## config.mk

```make
export PLATFORM = ihp-sg13g2
export DESIGN_NAME = deskew_align_monitor
export DESIGN_NICKNAME = d
export VERILOG_FILES = /design/src/rtl/deskew_pkg.sv /design/src/rtl/deskew_align_monitor_tracker.sv /design/src/rtl/deskew_align_monitor.sv
export SDC_FILE = /design/constraint.sdc
export NUM_CORES = 1
export LEC_CHECK = 0
export BUFFER_PORTS_ARGS = -buffer_cell sg13g2_buf_2
export CAP_MARGIN = 30
export CELL_PAD_IN_SITES_DETAIL_PLACEMENT = 0
export CELL_PAD_IN_SITES_GLOBAL_PLACEMENT = 1
export CORE_MARGIN = 25
export CORE_UTILIZATION = 30
export DETAILED_ROUTE_END_ITERATION = 8
export PLACE_DENSITY_LB_ADDON = 0.3
export SYNTH_ARGS = -nofsm -noshare
export SYNTH_HDL_FRONTEND = slang
export SYNTH_HIERARCHICAL = 1
export SYNTH_SLANG_ARGS = --single-unit
```

## constraint.sdc

```tcl
create_clock -name i_clock -period 5.1 [get_ports i_clock]
set_input_delay 1.02 -clock i_clock [delete_from_list [all_inputs] [get_ports i_clock]]
set_output_delay 1.02 -clock i_clock [all_outputs]
set_load 0.005 [all_outputs]
```

## src/rtl/deskew_pkg.sv

```systemverilog
// Shared constants for the PCS lane deskew alignment monitor.
package deskew_pkg;

    localparam logic [2:0] ST_INIT     = 3'd0;
    localparam logic [2:0] ST_WAIT     = 3'd1;
    localparam logic [2:0] ST_CHECK    = 3'd2;
    localparam logic [2:0] ST_ALIGNED  = 3'd3;
    localparam logic [2:0] ST_RESYNC   = 3'd4;

    localparam int DEF_N_LANES   = 20;
    localparam int DEF_AM_PERIOD = 16384;

endpackage

```

## src/rtl/deskew_align_monitor_tracker.sv

```systemverilog
// Alignment-marker period tracker: anchors on the first all-lane tag event
// and classifies each valid cycle as a good or bad AM event.
module am_period_tracker
    import deskew_pkg::*;
#(
    parameter int N_LANES   = DEF_N_LANES,
    parameter int AM_PERIOD = DEF_AM_PERIOD,
    parameter int NB_PERIOD = $clog2(AM_PERIOD)
) (
    input  logic               i_clock,
    input  logic               i_reset,
    input  logic               i_enable,
    input  logic               i_valid,
    input  logic               i_active,
    input  logic [N_LANES-1:0] i_sol_tags,
    output logic               o_good_event,
    output logic               o_bad_event
);

    localparam logic [NB_PERIOD-1:0] LP_LAST = NB_PERIOD'(AM_PERIOD - 1);

    logic [NB_PERIOD-1:0] r_cnt;
    logic                 r_anchor;
    logic                 w_step;
    logic                 w_any;
    logic                 w_all;
    logic                 w_slot;

    assign w_step = i_enable & i_active & i_valid;
    assign w_any  = |i_sol_tags;
    assign w_all  = &i_sol_tags;
    assign w_slot = (r_cnt == LP_LAST);

    // Before anchoring there is no slot: only partial events count as bad.
    assign o_good_event = w_step & w_all & (~r_anchor | w_slot);
    assign o_bad_event  = w_step & (r_anchor ? (w_slot ? ~w_all : w_any)
                                             : (w_any & ~w_all));

    always_ff @(posedge i_clock or posedge i_reset) begin
        if (i_reset) begin
            r_cnt    <= '0;
            r_anchor <= 1'b0;
        end else if (i_enable) begin
            if (!i_active) begin
                r_cnt    <= '0;
                r_anchor <= 1'b0;
            end else if (i_valid) begin
                if (!r_anchor) begin
                    if (w_all) begin
                        r_anchor <= 1'b1;
                        r_cnt    <= '0;
                    end
                end else begin
                    r_cnt <= w_slot ? '0 : r_cnt + 1'b1;
                end
            end
        end
    end

endmodule

```

## src/rtl/deskew_align_monitor.sv

```systemverilog
// Post-deskew alignment supervisor: verifies per-period AM alignment across
// all lanes, reports align status and requests resync on failure.
module deskew_align_monitor
    import deskew_pkg::*;
#(
    parameter int N_LANES       = DEF_N_LANES,
    parameter int AM_PERIOD     = DEF_AM_PERIOD,
    parameter int NB_PERIOD     = $clog2(AM_PERIOD),
    parameter int N_GOOD        = 4,
    parameter int N_BAD         = 3,
    parameter int DONE_TIMEOUT  = 4 * AM_PERIOD,
    parameter int NB_TIMEOUT    = $clog2(DONE_TIMEOUT + 1),
    parameter int RESYNC_CYCLES = 4,
    parameter int NB_ERR        = 16
) (
    input  logic               i_clock,
    input  logic               i_reset,
    input  logic               i_enable,
    input  logic               i_valid,
    input  logic               i_deskew_done,
    input  logic               i_invalid_skew,
    input  logic [N_LANES-1:0] i_sol_tags,
    output logic [N_LANES-1:0] o_resync,
    output logic               o_align_status,
    output logic [NB_ERR-1:0]  o_error_count,
    output logic [2:0]         o_state
);

    localparam int NB_GOOD = $clog2(N_GOOD + 1);
    localparam int NB_BAD  = $clog2(N_BAD + 1);
    localparam int NB_RS   = $clog2(RESYNC_CYCLES + 1);

    logic [2:0]            r_state;
    logic [NB_TIMEOUT-1:0] r_tmo;
    logic [NB_GOOD-1:0]    r_good;
    logic [NB_BAD-1:0]     r_bad;
    logic [NB_RS-1:0]      r_rs_cnt;
    logic [NB_ERR-1:0]     r_err;
    logic                  r_align;
    logic [N_LANES-1:0]    r_resync;
    logic                  w_active;
    logic                  w_good;
    logic                  w_bad;
    logic                  w_err_max;

    assign w_active  = (r_state == ST_CHECK) || (r_state == ST_ALIGNED);
    assign w_err_max = (r_err == {NB_ERR{1'b1}});

    am_period_tracker #(
        .N_LANES   (N_LANES),
        .AM_PERIOD (AM_PERIOD),
        .NB_PERIOD (NB_PERIOD)
    ) u_tracker (
        .i_clock      (i_clock),
        .i_reset      (i_reset),
        .i_enable     (i_enable),
        .i_valid      (i_valid),
        .i_active     (w_active),
        .i_sol_tags   (i_sol_tags),
        .o_good_event (w_good),
        .o_bad_event  (w_bad)
    );

    always_ff @(posedge i_clock or posedge i_reset) begin
        if (i_reset) begin
            r_state  <= ST_INIT;
            r_tmo    <= '0;
            r_good   <= '0;
            r_bad    <= '0;
            r_rs_cnt <= '0;
            r_err    <= '0;
            r_align  <= 1'b0;
            r_resync <= '0;
        end else if (i_enable) begin
            case (r_state)
                ST_INIT: begin
                    r_state <= ST_WAIT;
                end
                ST_WAIT: begin
                    if (i_invalid_skew) begin
                        r_state  <= ST_RESYNC;
                        r_resync <= '1;
                        r_rs_cnt <= '0;
                    end else if (i_deskew_done) begin
                        r_state <= ST_CHECK;
                        r_good  <= '0;
                        r_bad   <= '0;
                    end else if (i_valid) begin
                        if (r_tmo == NB_TIMEOUT'(DONE_TIMEOUT - 1)) begin
                            r_state  <= ST_RESYNC;
                            r_resync <= '1;
                            r_rs_cnt <= '0;
                        end else begin
                            r_tmo <= r_tmo + 1'b1;
                        end
                    end
                end
                ST_CHECK, ST_ALIGNED: begin
                    // Losing deskew done returns to waiting without a resync.
                    if (!i_deskew_done) begin
                        r_state <= ST_WAIT;
                        r_align <= 1'b0;
                        r_tmo   <= '0;
                        r_good  <= '0;
                        r_bad   <= '0;
                    end else if (w_good) begin
                        r_bad <= '0;
                        if (r_state == ST_CHECK) begin
                            if (r_good == NB_GOOD'(N_GOOD - 1)) begin
                                r_state <= ST_ALIGNED;
                                r_align <= 1'b1;
                            end else begin
                                r_good <= r_good + 1'b1;
                            end
                        end
                    end else if (w_bad) begin
                        r_good <= '0;
                        if (!w_err_max)
                            r_err <= r_err + 1'b1;
                        if (r_bad == NB_BAD'(N_BAD - 1)) begin
                            r_state  <= ST_RESYNC;
                            r_align  <= 1'b0;
                            r_resync <= '1;
                            r_rs_cnt <= '0;
                        end else begin
                            r_bad <= r_bad + 1'b1;
                        end
                    end
                end
                ST_RESYNC: begin
                    if (r_rs_cnt == NB_RS'(RESYNC_CYCLES - 1)) begin
                        r_state  <= ST_WAIT;
                        r_resync <= '0;
                        r_tmo    <= '0;
                        r_good   <= '0;
                        r_bad    <= '0;
                    end else begin
                        r_rs_cnt <= r_rs_cnt + 1'b1;
                    end
                end
                default: begin
                    r_state <= ST_INIT;
                end
            endcase
        end
    end

    assign o_state        = r_state;
    assign o_align_status = r_align;
    assign o_error_count  = r_err;
    assign o_resync       = r_resync;

endmodule

```

Word-level counts from Yosys, hierarchy flattened
Cells that the tools add are included.

word-level totals
  word-level logic and storage cells = 155
  bits in registers = 80
  input port bits = 26

operators by class
  reductions and logical operators = 16
  mux-type cells = 73
  equal/unequal tests = 39
  add/subtract/negate cells = 6
  bitwise logic cells = 11

operators by type and width
  kind                   count
  $mux 20                9
  $mux 17                6
  $mux 3                 28
  $mux 14                5
  $pmux 20 s3            1
  $pmux 17 s3            1
  $ne 2x2->1 const B     12
  $reduce_and 8->1       3
  $ne 4x4->1 const B     5
  $reduce_and 10->1      2
  $reduce_and 20->1      1
  $reduce_or 20->1       1
  $ne 3x3->1 const B     6
  $pmux 3 s3             2
  $add 17x1->17 const B  1
  $eq 17x16->1 const B   1
  $add 16x1->16 const B  1
  $eq 16x16->1 const B   1
  $add 14x1->14 const B  1
  $eq 14x14->1 const B   1
  $mux 2                 7
  $eq 3x2->1 const B     4
  $mux 1                 12
  $pmux 3 s4             1
  21 further kinds       33

Logic depth before layout (Yosys ltp)
Gate-level depths: netlist of run 1.

  word-level depth = 9
  mapped depth = 11

By module
The synthesis of run 1 kept the hierarchy.

modules (own cells, without submodules)
  module                sequential area each (um2)  area an instance (um2)  cells each  times used
  deskew_align_monitor  2253.5                      5183.6                  337         1
  am_period_tracker     734.8                       1877.8                  132         1

Least setup slack after synthesis of run 1
OpenSTA, ideal clock, no wires.

  path type = input to register
  start point = in i_sol_tags[9]
  end point = reg r_good[0]
  data arrival time = 2264 ps
  path slack = 2709 ps
  buffers on the path = 0
  stages = 9
  cell sequence = nand4_1 > nor3_2 > nand3_1 > nor2_1 > nand2b_1 > nor2_1 > a221oi_1 > and2_1 > a22oi_1

on the way
  elaborated cells on any way between the ends = 16
  those cells by class = 3 x eq/ne; 5 x mux; 5 x bitwise; 3 x reduce/logical

RTL lines
  element                       line                                text
  start, declared               deskew_align_monitor.sv:22          input logic [N_LANES-1:0] i_sol_tags,
  $reduce_and 20->1 (*)         deskew_align_monitor_tracker.sv:31  assign w_all = &i_sol_tags;
  $and 1x1->1 (*) (2 in a row)  deskew_align_monitor_tracker.sv:35  assign o_good_event = w_step & w_all & (~r_anchor | w_slot);
  via w_good                    deskew_align_monitor.sv:42          logic w_good;
  $mux 3                        deskew_align_monitor.sv:106         end else if (w_good) begin
  $mux 3                        deskew_align_monitor.sv:100         if (!i_deskew_done) begin
  $pmux 3 s3                    deskew_align_monitor.sv:75          case (r_state)
  end signal, assigned          deskew_align_monitor.sv:113         r_good <= r_good + 1'b1;
  end, declared                 deskew_align_monitor.sv:35          logic [NB_GOOD-1:0] r_good;

The timed path passes the listed nets; every way through them passes the cells marked *.
A chain may end at the register's enable or synchronous reset.

Worst setup path after layout of run 1
Same ends and word-level chain as after synthesis.

==> impl_metrics.json, run 1 <==
{
  "result_of_the_run": "finished, violations left",
  "violations": "fanout limit",
  "hold_path_class": "register to register",
  "flip_flop_and_latch_count_after_synthesis": 61,
  "worst_path_dominant_cell_family": "simple AND/OR/NAND/NOR gates",
  "reg2reg_to": "o_error_count[4]$_DFFE_PP0P_",
  "fin_tns_setup_ns": 0,
  "holdCritStartpoint": "r_tmo[16]$_DFFE_PP0P_",
  "timing_worst_slew_pin_value_ns": 0.407,
  "synth.yosys.seq_area_share": 0.423,
  "syn_inst": 469,
  "hold_buffers": 0,
  "power_mw": 1.68,
  "dr_wl_metal4_um": 284,
  "clock_skew_ns": 0.00465,
  "rsz0062_at_grt": "false",
  "dr_iter_0_viols": 212,
  "count_of_final_max_slew_check_failures": 0,
  "fp.dieArea_um2": 41400,
  "setup_bufs_post_cts": 0,
  "finalHoldViolations": 0,
  "grt.total_usage": 0.0476,
  "clock_tree_from_tritoncts": "built",
  "postSynthAreaPerCell_um2": 15.1,
  "tap_cells": 0,
  "clock_tree.root_cell": "buf_8",
  "io_pins": 66,
  "vdd.ir_drop.worst_mv": 1.87,
  "metal2Wirelength_um": 8080,
  "postCtsResizedCells": 0,
  "ctsLongestPathBuffers": 2,
  "power-per-cell-area_nw_per_um2": 203,
  "grt_antenna_before_repair": 0,
  "synthesis.area_um2": 7060,
  "p_leak_nw": 962,
  "ff_latch_area_um2": 2990,
  "antennaDiodeCount": 0,
  "path_class": "input port to register",
  "worstSetupEndpointType": "register",
  "drt_pass1_iterations": 4,
  "min_period_ns": 2.49,
  "timing.critical_path.required_ns": 5.27,
  "core_area_um2": 23100,
  "port-buffer-count": 65,
  "detailroute.via_count": 3601,
  "ys.warnings.count": 4,
  "timing.critical_path.fanout_max": 6,
  "worst_path_arrival_time_ns": 2.66,
  "route.final.wire_length_um": 14700,
  "timing.critical_path.mode_cell": "nor2_1",
  "max_stage_delay_ns": 0.32,
  "yosysUniqueCellTypes": 35,
  "drc_errors": 0,
  "areaGrowthSynthToFinish_pct": 17.1,
  "cts_buffers": 17,
  "layout-drive-gt1-share": 0.167,
  "multi_input_comb_area_um2": 3560,
  "globalRouteOverflowTotal": 0,
  "detail_route.wl_per_cell_um": 26.9,
  "layout.filler_cells": 1505,
  "grt_first_pass_wirelength_um": 22800,
  "detail-route-antenna-nets": 0,
  "routabilityCongestion": 0.569,
  "tritoncts_num_sinks": 61,
  "wl_metal3_um": 6320,
  "worst-path-buf-inv": 1,
  "core.rowCount": 40,
  "critical-path-slowest-cell": "a221oi_1",
  "dominantRegCellSynth": "dfrbpq_1",
  "die_wd_um": 203,
  "post-route-cell-area_um2": 8270,
  "drv_fanout": 1,
  "dp.final_hpwl_um": 11400,
  "regToRegSetupSlack_ns": 2.71,
  "synth.largest_area_cell": "dfrbpq_1",
  "period_share": 0.489,
  "critical_path.cell_chain": "buf_2 > nand4_1 > nor3_2 > nand3_1 > nor2_1 > nand2b_1 > nor2_1 > a221oi_1 > and2_1 > a22oi_1",
  "cts.clk_slew.worst_paths_ns": 0.03,
  "syn_nets": 495,
  "via_count_of_the_first_global_routing_pass": 3558,
  "die_height_um": 203,
  "reg2reg_depth": 10,
  "timing.critical_path.from_type": "input port",
  "insertion_delay_ns": 0.29,
  "finish.net_count": 571,
  "synth.top_cell.area_share": 0.423,
  "finish_stage_setup_viols": 0,
  "slew_headroom": 0.838,
  "holdPathStages": 2,
  "holdPathEnd": "r_tmo[16]$_DFFE_PP0P_",
  "cts.htree.levels": 4,
  "cap_viol_max_count": 0,
  "grt_start_max_net_pins": 17,
  "route.detailed.vias_per_inst": 6.60,
  "critical_path.reg2reg.startpoint": "u_tracker/r_cnt[3]$_DFFE_PP0P_",
  "fmaxAchievable_mhz": 401,
  "floorplan.initialDensity": 0.306,
  "detailed_place.area_um2": 7500,
  "synth.area.top_cells": "dfrbpq_1 (42%), nand3_1 (4.9%), o21ai_1 (4.0%), and4_1 (3.9%), nand4_1 (3.5%)"
}
final cells by class:
cell class / count / area share
clock inverters: 3 / 0.00197
inverters: 29 / 0.0197
repair buffers: 93 / 0.0959
flip-flops and latches: 61 / 0.361
clock buffers: 17 / 0.0906
multi-input cells: 343 / 0.430
power by group:
group / internal (mW) / total [mW] / switching (mW)
combinational: 0.105 / 0.270 / 0.165
clock: 0.470 / 0.647 / 0.177
sequential: 0.723 / 0.757 / 0.0344
layer usage:
metal	vias to the layer above	GRT usage	part of all wire
Metal1	1878	-	-
Metal2	1677	0.122	0.55
Metal3	46	0.0730	0.43
Metal4	0	0.00106	0.019
Metal5	-	0	0
placed cells by master (no fill, tap or decap), types with 23 or more instances in the layout:
master and instances:
buf_2 65, nand2_1 34, a21oi_1 23, buf_1 28
o21ai_1 31, nor2_1 29, dfrbpq_1 61, nand3_1 38
inv_1 31, nand4_1 23
cell usage after synthesis, types with 3 or more instances:
cell      number
dfrbpq_1      61
nand3_1       38
nand2_1       34
o21ai_1       31
nor2_1        29
inv_1         28
buf_1         27
a21oi_1       23
nand4_1       23
nor3_1        22
and4_1        19
a21o_1        17
nor4_1        16
and3_1        10
mux2_1        10
or3_1          9
a22oi_1        8
nand2b_1       8
nor2b_1        8
xnor2_1        8
and2_1         7
buf_8          4
or2_1          4
xor2_1         4
a221oi_1       3
buf_4          3
logic make-up (layout without fill, tap and decap cells):
| kind of cell | count (synthesis) | after routing | synth area share |
|---|---|---|---|
| flip-flops | 61 | 61 | 0.423 |
| XOR/XNOR | 12 | 12 | 0.0247 |
| multiplexers | 10 | 10 | 0.0257 |
| AND/OR/NAND/NOR | 239 | 239 | 0.335 |
| buffers and inverters | 65 | 142 | 0.0730 |
| AO/OA/AOI/OAI | 82 | 82 | 0.118 |
flip-flops by register name, indices dropped and copies added (netlist names), 2 cells and up:
register,count
o_error_count,16
r_tmo,17
r_good,3
u_tracker/r_cnt,14
r_rs_cnt,3
o_state,3
r_bad,2
worst max-delay path by stage:
stage | from | endpoint | slack [ns] | cells after the start
detailed placement | i_sol_tags[9] | r_good[0]$_DFFE_PP0P_ | 2.36 | 10
global placement | i_sol_tags[9] | r_good[1]$_DFFE_PP0P_ | 2.44 | 10
finish | i_sol_tags[9] | r_good[0]$_DFFE_PP0P_ | 2.61 | 10
global route | u_tracker/r_cnt[3]$_DFFE_PP0P_ | o_error_count[4]$_DFFE_PP0P_ | 2.44 | 10
CTS | u_tracker/r_cnt[3]$_DFFE_PP0P_ | o_error_count[4]$_DFFE_PP0P_ | 2.68 | 10
floorplan | i_sol_tags[9] | r_good[0]$_DFFE_PP0P_ | 2.71 | 9
worst register-to-register path: cells and delay by family, from the launching register on:
kind                      cells  stage delay [ns]
muxes                         1             0.12
buffers and inverters         1             0.06
xor gates and xnor gates      1             0.13
and+or+nand+nor               6             1.49
AOI/OAI and AO/OA             1             0.24
DFF                           1             0.23
through the flow:
step                      hold slack [ns]  worst slack (ns)  std cells   util
after floorplan                     0.260              2.71        469      -
after global placement              0.279              2.44        526  0.325
after detailed placement            0.278              2.36        526  0.325
after CTS                           0.287              2.68        546  0.358
after global routing                0.318              2.44        546  0.358
final                               0.288              2.61        546  0.358
No activity file was read; power rests on OpenSTA's default activity.
==> run 2, diff against run 1 <==
- ABC_AREA: unset -> 1
- clock period: 5.1 -> 2.1 ns (I/O delays scaled with it)
==> run 2 against run 1 <==
Against the previous run: the run still ends with fanout limit unresolved; die area down 4.8%; utilization grew 2.3 points; sequential power rose by 130%; critical endpoint is now r_rs_cnt[2]$_DFFE_PP0P_; largest cell class unchanged; largest power group unchanged; highest routed layer unchanged.
==> impl_metrics.json, run 2 <==
{
  "result_of_the_run": "finished, violations left",
  "violations": "fanout limit",
  "yosysUniqueCellTypes": 30,
  "globalRouteOverflowTotal": 0,
  "grt.total_usage": 0.0473,
  "critPathLaunch": "u_tracker/r_cnt[1]$_DFFE_PP0P_",
  "insertion_delay_ns": 0.29,
  "ctsLongestPathBuffers": 2,
  "drv_fanout": 1,
  "layout-drive-gt1-share": 0.241,
  "syn_nets": 512,
  "routabilityCongestion": 0.566,
  "io_pins": 66,
  "critical_path.reg2reg.startpoint": "u_tracker/r_cnt[1]$_DFFE_PP0P_",
  "tap_cells": 0,
  "fp.dieArea_um2": 39400,
  "drc_errors": 0,
  "grt_start_max_net_pins": 17,
  "die_wd_um": 199,
  "max_flop_register": "r_tmo",
  "syn_inst": 486,
  "die_height_um": 199,
  "holdPathStages": 2,
  "route.detailed.vias_per_inst": 5.59,
  "power_report.internal_total_mw": 3.12,
  "vdd.ir_drop.worst_mv": 6.88,
  "synth.yosys.seq_area_share": 0.452,
  "postSynthAreaPerCell_um2": 13.6,
  "path_class": "register to register",
  "hold_buffers": 0,
  "fraction_of_the_core_area_covered_by_cells_at_the_end_of_the_flow": 0.381,
  "finalHoldWorstSlack_ns": 0.271,
  "ys.warnings.count": 4,
  "final_cell_mix": "nand2_1 (72), inv_1 (71), buf_2 (67), dfrbpq_1 (61), nor2_1 (45)",
  "reg2reg_depth": 14,
  "clock_tree_from_tritoncts": "built",
  "dr_iter_0_viols": 122,
  "critical_path.endpoint": "r_rs_cnt[2]$_DFFE_PP0P_",
  "timing_worst_slew_pin_value_ns": 0.376,
  "core_area_um2": 21200,
  "place_worst_setup_slack_ns": 0.0933,
  "worstSetupEndpointType": "register",
  "synth.area.top_cells": "dfrbpq_1 (45%), nand2_1 (8.0%), nand3_1 (5.8%), inv_1 (5.6%), nor2_1 (5.2%)",
  "min_period_ns": 1.90,
  "worst_path_arrival_time_ns": 2.08,
  "timing.critical_path.fanout_max": 5,
  "finalHoldViolations": 0,
  "core.rowCount": 38,
  "route.final.wire_length_um": 13300,
  "via_count_of_the_first_global_routing_pass": 3446,
  "detail-route-antenna-nets": 0,
  "drt_pass1_iterations": 4,
  "floorplan.initialDensity": 0.312,
  "dominantRegCellSynth": "dfrbpq_1",
  "layout.cells.non_filler": 584,
  "hold_path_class": "register to register",
  "synth.top_cell.area_share": 0.452,
  "timing.critical_path.required_ns": 2.28,
  "flip_flop_and_latch_count_after_synthesis": 61,
  "port-buffer-count": 65,
  "detail_route.wl_per_cell_um": 22.8,
  "final_critical_path_setup_slack_ns": 0.196,
  "antennaDiodeCount": 0,
  "combPwrFrac": 0.181,
  "finish.net_count": 609,
  "grt_antenna_before_repair": 0,
  "cts.htree.levels": 4,
  "clock_skew_ns": 0.00280,
  "cap_viol_max_count": 0,
  "clock_tree.root_cell": "buf_8",
  "largest_reg_flops": 17,
  "synth.largest_area_cell": "dfrbpq_1",
  "count_of_final_max_slew_check_failures": 0,
  "synthesis.area_um2": 6620,
  "period_share": 0.907,
  "synth.cells.most_frequent": "nand2_1 (73), inv_1 (68), dfrbpq_1 (61)",
  "slew_headroom": 0.850,
  "share_clk_of_total_power": 0.386,
  "cell_with_the_most_instances_after_synthesis": "nand2_1",
  "dp.cells": 555,
  "finish_stage_setup_viols": 0,
  "areaGrowthSynthToFinish_pct": 22.2,
  "dr_wl_metal4_um": 172,
  "final_common_cell": "nand2_1",
  "fmaxAchievable_mhz": 525,
  "grt_first_pass_wirelength_um": 21000,
  "timing.critical_path.from_type": "register",
  "cts_buffers": 17,
  "reg2reg_to": "r_rs_cnt[2]$_DFFE_PP0P_",
  "netSwitchingFraction": 0.234,
  "metal2Wirelength_um": 6600,
  "wl_metal3_um": 6560,
  "detailroute.via_count": 3264,
  "seqPwrFrac": 0.434,
  "dp.final_hpwl_um": 10400,
  "regToRegSetupSlack_ns": 0.20,
  "fin_tns_setup_ns": 0,
  "p_leak_nw": 857,
  "cts.clk_slew.worst_paths_ns": 0.03,
  "tritoncts_num_sinks": 61,
  "power-per-cell-area_nw_per_um2": 503,
  "netsw_mw": 0.952
}
run 2: cell count changes in the layout (fill, tap and decap cells not counted), moves of 7 or more:
| cell | before | now |
|---|---|---|
| inv_1 | 31 | 71 |
| nand2_2 | 2 | 30 |
| mux2_1 | 10 | 0 |
| and4_1 | 19 | 0 |
| o21ai_1 | 31 | 21 |
| nor2_1 | 29 | 45 |
| nor4_1 | 16 | 5 |
| nand2_1 | 34 | 72 |
| and2_1 | 7 | 0 |
| nor2_2 | 1 | 9 |
| nand4_1 | 23 | 14 |
| a21o_1 | 17 | 0 |
| and3_1 | 10 | 1 |
| or3_1 | 9 | 0 |
run 2: stage by stage:
| stage | instance area (um^2) | total power [mW] |
|---|---|---|
| 6_report | 8090 | 4.07 |
| 5_1_grt | 8090 | 4.27 |
| 4_1_cts | 7990 | 4.11 |
| 3_5_place_dp | 7220 | 2.52 |
| 3_3_place_gp | 7220 | 2.51 |
| 2_1_floorplan | 6620 | 2.24 |
run 2: kinds of logic (layout without fill, tap and decap cells):
logic type	count (synthesis)	after routing	synth area share
buffers and inverters	95	193	0.0891
XOR/XNOR	14	14	0.0307
AO/OA/AOI/OAI	45	45	0.0641
AND/OR/NAND/NOR	271	271	0.364
flip-flops	61	61	0.452
run 2: worst min-delay path by stage:
stage | start | to | slack [ns]
after detailed placement | r_good[2]$_DFFE_PP0P_ | r_good[2]$_DFFE_PP0P_ | 0.27
after floorplan | r_good[2]$_DFFE_PP0P_ | r_good[2]$_DFFE_PP0P_ | 0.25
after global routing | r_good[2]$_DFFE_PP0P_ | r_good[2]$_DFFE_PP0P_ | 0.29
after CTS | r_good[2]$_DFFE_PP0P_ | r_good[2]$_DFFE_PP0P_ | 0.27
after global placement | r_good[2]$_DFFE_PP0P_ | r_good[2]$_DFFE_PP0P_ | 0.26
final | r_good[2]$_DFFE_PP0P_ | r_good[2]$_DFFE_PP0P_ | 0.27
run 2: power by group through the flow:
stage	sequential (mW)	clock [mW]	combinational (mW)
2_1_floorplan	1.77	0	0.466
3_3_place_gp	1.78	0	0.734
3_5_place_dp	1.78	0	0.737
4_1_cts	1.77	1.61	0.741
5_1_grt	1.78	1.66	0.833
6_report	1.77	1.57	0.735
run 2: area by class of cell:
| type | instances | area [um^2] |
|---|---|---|
| Inverter | 71 | 396 |
| Clock buffer | 17 | 749 |
| Fill cell | 1392 | 13100 |
| Sequential cell | 61 | 2990 |
| Multi-Input combinational cell | 330 | 3070 |
| Clock inverter | 3 | 16.3 |
| Timing Repair Buffer | 102 | 869 |
run 2: routing by layer:
metal   global-route usage  up-vias  share of wire
Metal1                   -     1799              -
Metal2               0.108     1445           0.50
Metal3              0.0838       20           0.49
Metal4                   0        0          0.013
Metal5                   0        -              0
run 2: worst max-delay path, stage by stage (launching register included):
cell and delay, ns:
dfrbpq_1 0.23, nand2_2 0.08, nor2_2 0.11, nand4_1 0.19, nor2_2 0.13, nand3_1 0.10, nand4_1 0.07, nor2b_2 0.13
nand3_1 0.13, o21ai_1 0.12, nand3_1 0.15, a21oi_2 0.11, nand3_1 0.13, nor2b_1 0.08, nor2b_1 0.04
run 2: timing repair:
item | in CTS | in global routing
setup buffers | 0 | 9
resized for setup | 0 | 8
endpoints found under the setup margin | 0 | 38
==> run 3, diff against run 2 <==
- ABC_AREA: 1 -> 0
- PLACE_DENSITY_LB_ADDON: 0.3 -> 0.1
==> run 3 against run 2 <==
Against the previous run: the run still ends with fanout limit unresolved; hold slack improved by 0.017 ns; register-to-register slack got worse by 0.06 ns; clock-buffer cell count unchanged; final cell count decreased by 2.6%; utilization decreased by 1.4 points; sequential share of layout area decreased by 1.6 points; die area increased by 5.0%; clock skew increased by 0.011 ns; total power increased by 1.1%; fmax decreased by 2.9%; critical path type unchanged; largest cell class unchanged; highest routed layer unchanged.
==> impl_metrics.json, run 3 (synthesis gave the netlist of run 1 again) <==
{
  "metal2Wirelength_um": 8910,
  "timing.critical_path.from_type": "register",
  "dr_iter_0_viols": 236,
  "share_clk_of_total_power": 0.387,
  "grt_start_max_net_pins": 17,
  "result_of_the_run": "finished, violations left",
  "finish_stage_setup_viols": 0,
  "via_count_of_the_first_global_routing_pass": 3791,
  "floorplan.initialDensity": 0.306,
  "detailed_place.area_um2": 7650,
  "power-per-cell-area_nw_per_um2": 486,
  "combPwrFrac": 0.166,
  "cts.htree.levels": 4,
  "drv_fanout": 1,
  "worstSetupEndpointType": "register",
  "cts.clk_slew.worst_paths_ns": 0.03,
  "netsw_mw": 0.948,
  "seqPwrFrac": 0.447,
  "max_flop_register": "r_tmo",
  "hold_path_class": "register to register",
  "dp.cells": 545,
  "critical-path-slowest-cell": "dfrbpq_1",
  "layout.filler_cells": 1510,
  "vdd.ir_drop.worst_mv": 4.42,
  "violations": "fanout limit",
  "core.rowCount": 40,
  "areaGrowthSynthToFinish_pct": 19.9,
  "hold_buffers": 0,
  "rsz0062_at_grt": "true",
  "slew_headroom": 0.847,
  "detail_route.wl_per_cell_um": 28.3,
  "path_class": "register to register",
  "grt_first_pass_wirelength_um": 25200,
  "route.detailed.vias_per_inst": 6.48,
  "count_of_final_max_slew_check_failures": 0,
  "port-buffer-count": 65,
  "ctsLongestPathBuffers": 2,
  "period_share": 0.934,
  "final_common_cell": "buf_2",
  "fp.dieArea_um2": 41400,
  "timing.critical_path.mode_cell": "mux2_1",
  "wl_metal3_um": 6920,
  "largest_reg_flops": 17,
  "grt_antenna_before_repair": 0,
  "die_height_um": 203,
  "power_report.internal_total_mw": 3.17,
  "insertion_delay_ns": 0.30,
  "timing.critical_path.fanout_max": 4,
  "tap_cells": 0,
  "min_period_ns": 1.96,
  "tritoncts_num_sinks": 61,
  "cap_viol_max_count": 0,
  "netSwitchingFraction": 0.230,
  "core_area_um2": 23100,
  "globalRouteOverflowTotal": 0,
  "route.final.wire_length_um": 16100,
  "timing.critical_path.required_ns": 2.28,
  "clock_tree_from_tritoncts": "built",
  "die_wd_um": 203,
  "finalHoldViolations": 0,
  "worst-path-buf-inv": 0,
  "worst_path_dominant_cell_family": "simple AND/OR/NAND/NOR gates",
  "clock_tree.root_cell": "buf_8",
  "timing_worst_slew_pin_value_ns": 0.382,
  "power_mw": 4.12,
  "drc_errors": 0,
  "top_signal_layer_used": "Metal4",
  "dr_wl_metal4_um": 300,
  "cts_buffers": 17,
  "detail-route-antenna-nets": 0,
  "grt.total_usage": 0.0530,
  "dp.final_hpwl_um": 12500,
  "antennaDiodeCount": 0,
  "fin_tns_setup_ns": 0,
  "layout-drive-gt1-share": 0.178,
  "fmaxAchievable_mhz": 510,
  "routabilityCongestion": 0.530,
  "critical_path.cell_chain": "nand4_1 > nor4_2 > and4_1 > mux2_1 > and4_2 > nand3b_1 > or2_1 > a221oi_1 > and2_1 > mux2_1",
  "worst_path_arrival_time_ns": 2.15,
  "post-route-cell-area_um2": 8470,
  "max_stage_delay_ns": 0.21,
  "final_cell_mix": "buf_2 (67), dfrbpq_1 (57), buf_1 (48), nand3_1 (38), nand2_1 (34)",
  "drt_pass1_iterations": 4,
  "finish.net_count": 594,
  "layout.cells.non_filler": 569,
  "clock_skew_ns": 0.0142,
  "detailroute.via_count": 3686,
  "io_pins": 66,
  "regToRegSetupSlack_ns": 0.14,
  "p_leak_nw": 950
}
run 3: changes by cell type in the layout (fill, tap and decap cells not counted), sizes merged, moves of 13 or more:
cell and change:
inv -42, buf +14, and4 +19, nor4 +13, a21o +17, nor2 -24
nand2 -66
run 3: power by group through the flow:
stage | logic (mW) | registers [mW] | clock network, mW
detailed placement | 0.687 | 1.86 | 0
finish | 0.682 | 1.84 | 1.59
CTS | 0.691 | 1.84 | 1.63
floorplan | 0.472 | 1.84 | 0
global placement | 0.685 | 1.86 | 0
global route | 0.774 | 1.86 | 1.68
run 3: stage by stage:
stage	hold slack (ns)	worst slack, ns	utilization
floorplan	0.260	0.157	-
global placement	0.277	0.0385	0.331
detailed placement	0.276	0.0803	0.331
CTS	0.286	0.115	0.365
global route	0.314	-0.0165	0.367
finish	0.288	0.138	0.367
run 3: area by class of cell:
| type | instances | area, um^2 | share of cell area |
|---|---|---|---|
| multi-input cells | 343 | 3570 | 0.422 |
| repair buffers | 116 | 971 | 0.115 |
| flip-flops and latches | 61 | 3000 | 0.354 |
| clock inverters | 3 | 16.3 | 0.00193 |
| inverters | 29 | 163 | 0.0193 |
| clock buffers | 17 | 749 | 0.0885 |
run 3: timing repair:
| item | in CTS | in global routing |
|---|---|---|
| setup buffers | 0 | 4 |
| endpoints found under the setup margin | 0 | 15 |
| gates resized for setup | 0 | 8 |
run 3: final timing paths:
path | from | to | depth (start not counted)
hold / removal | r_tmo[16]$_DFFE_PP0P_ | r_tmo[16]$_DFFE_PP0P_ | 2
max in group asynchronous | i_reset | r_tmo[6]$_DFFE_PP0P_ | 4
hold reg to reg | r_tmo[16]$_DFFE_PP0P_ | r_tmo[16]$_DFFE_PP0P_ | 2
min in group asynchronous | i_reset | o_align_status$_DFFE_PP0P_ | 2
setup reg to reg | u_tracker/r_cnt[2]$_DFFE_PP0P_ | r_rs_cnt[0]$_DFFE_PP0P_ | 10
setup / recovery | u_tracker/r_cnt[2]$_DFFE_PP0P_ | r_rs_cnt[0]$_DFFE_PP0P_ | 10
run 3: worst min-delay path, stage by stage (launching register included):
cell and delay (ns):
dfrbpq_1 0.18, inv_1 0.05, a21oi_1 0.03
run 3: metal layers:
layer,track usage,vias up
Metal1,-,1931
Metal2,0.133,1695
Metal3,0.0845,60
Metal4,0,0
Metal5,0,-
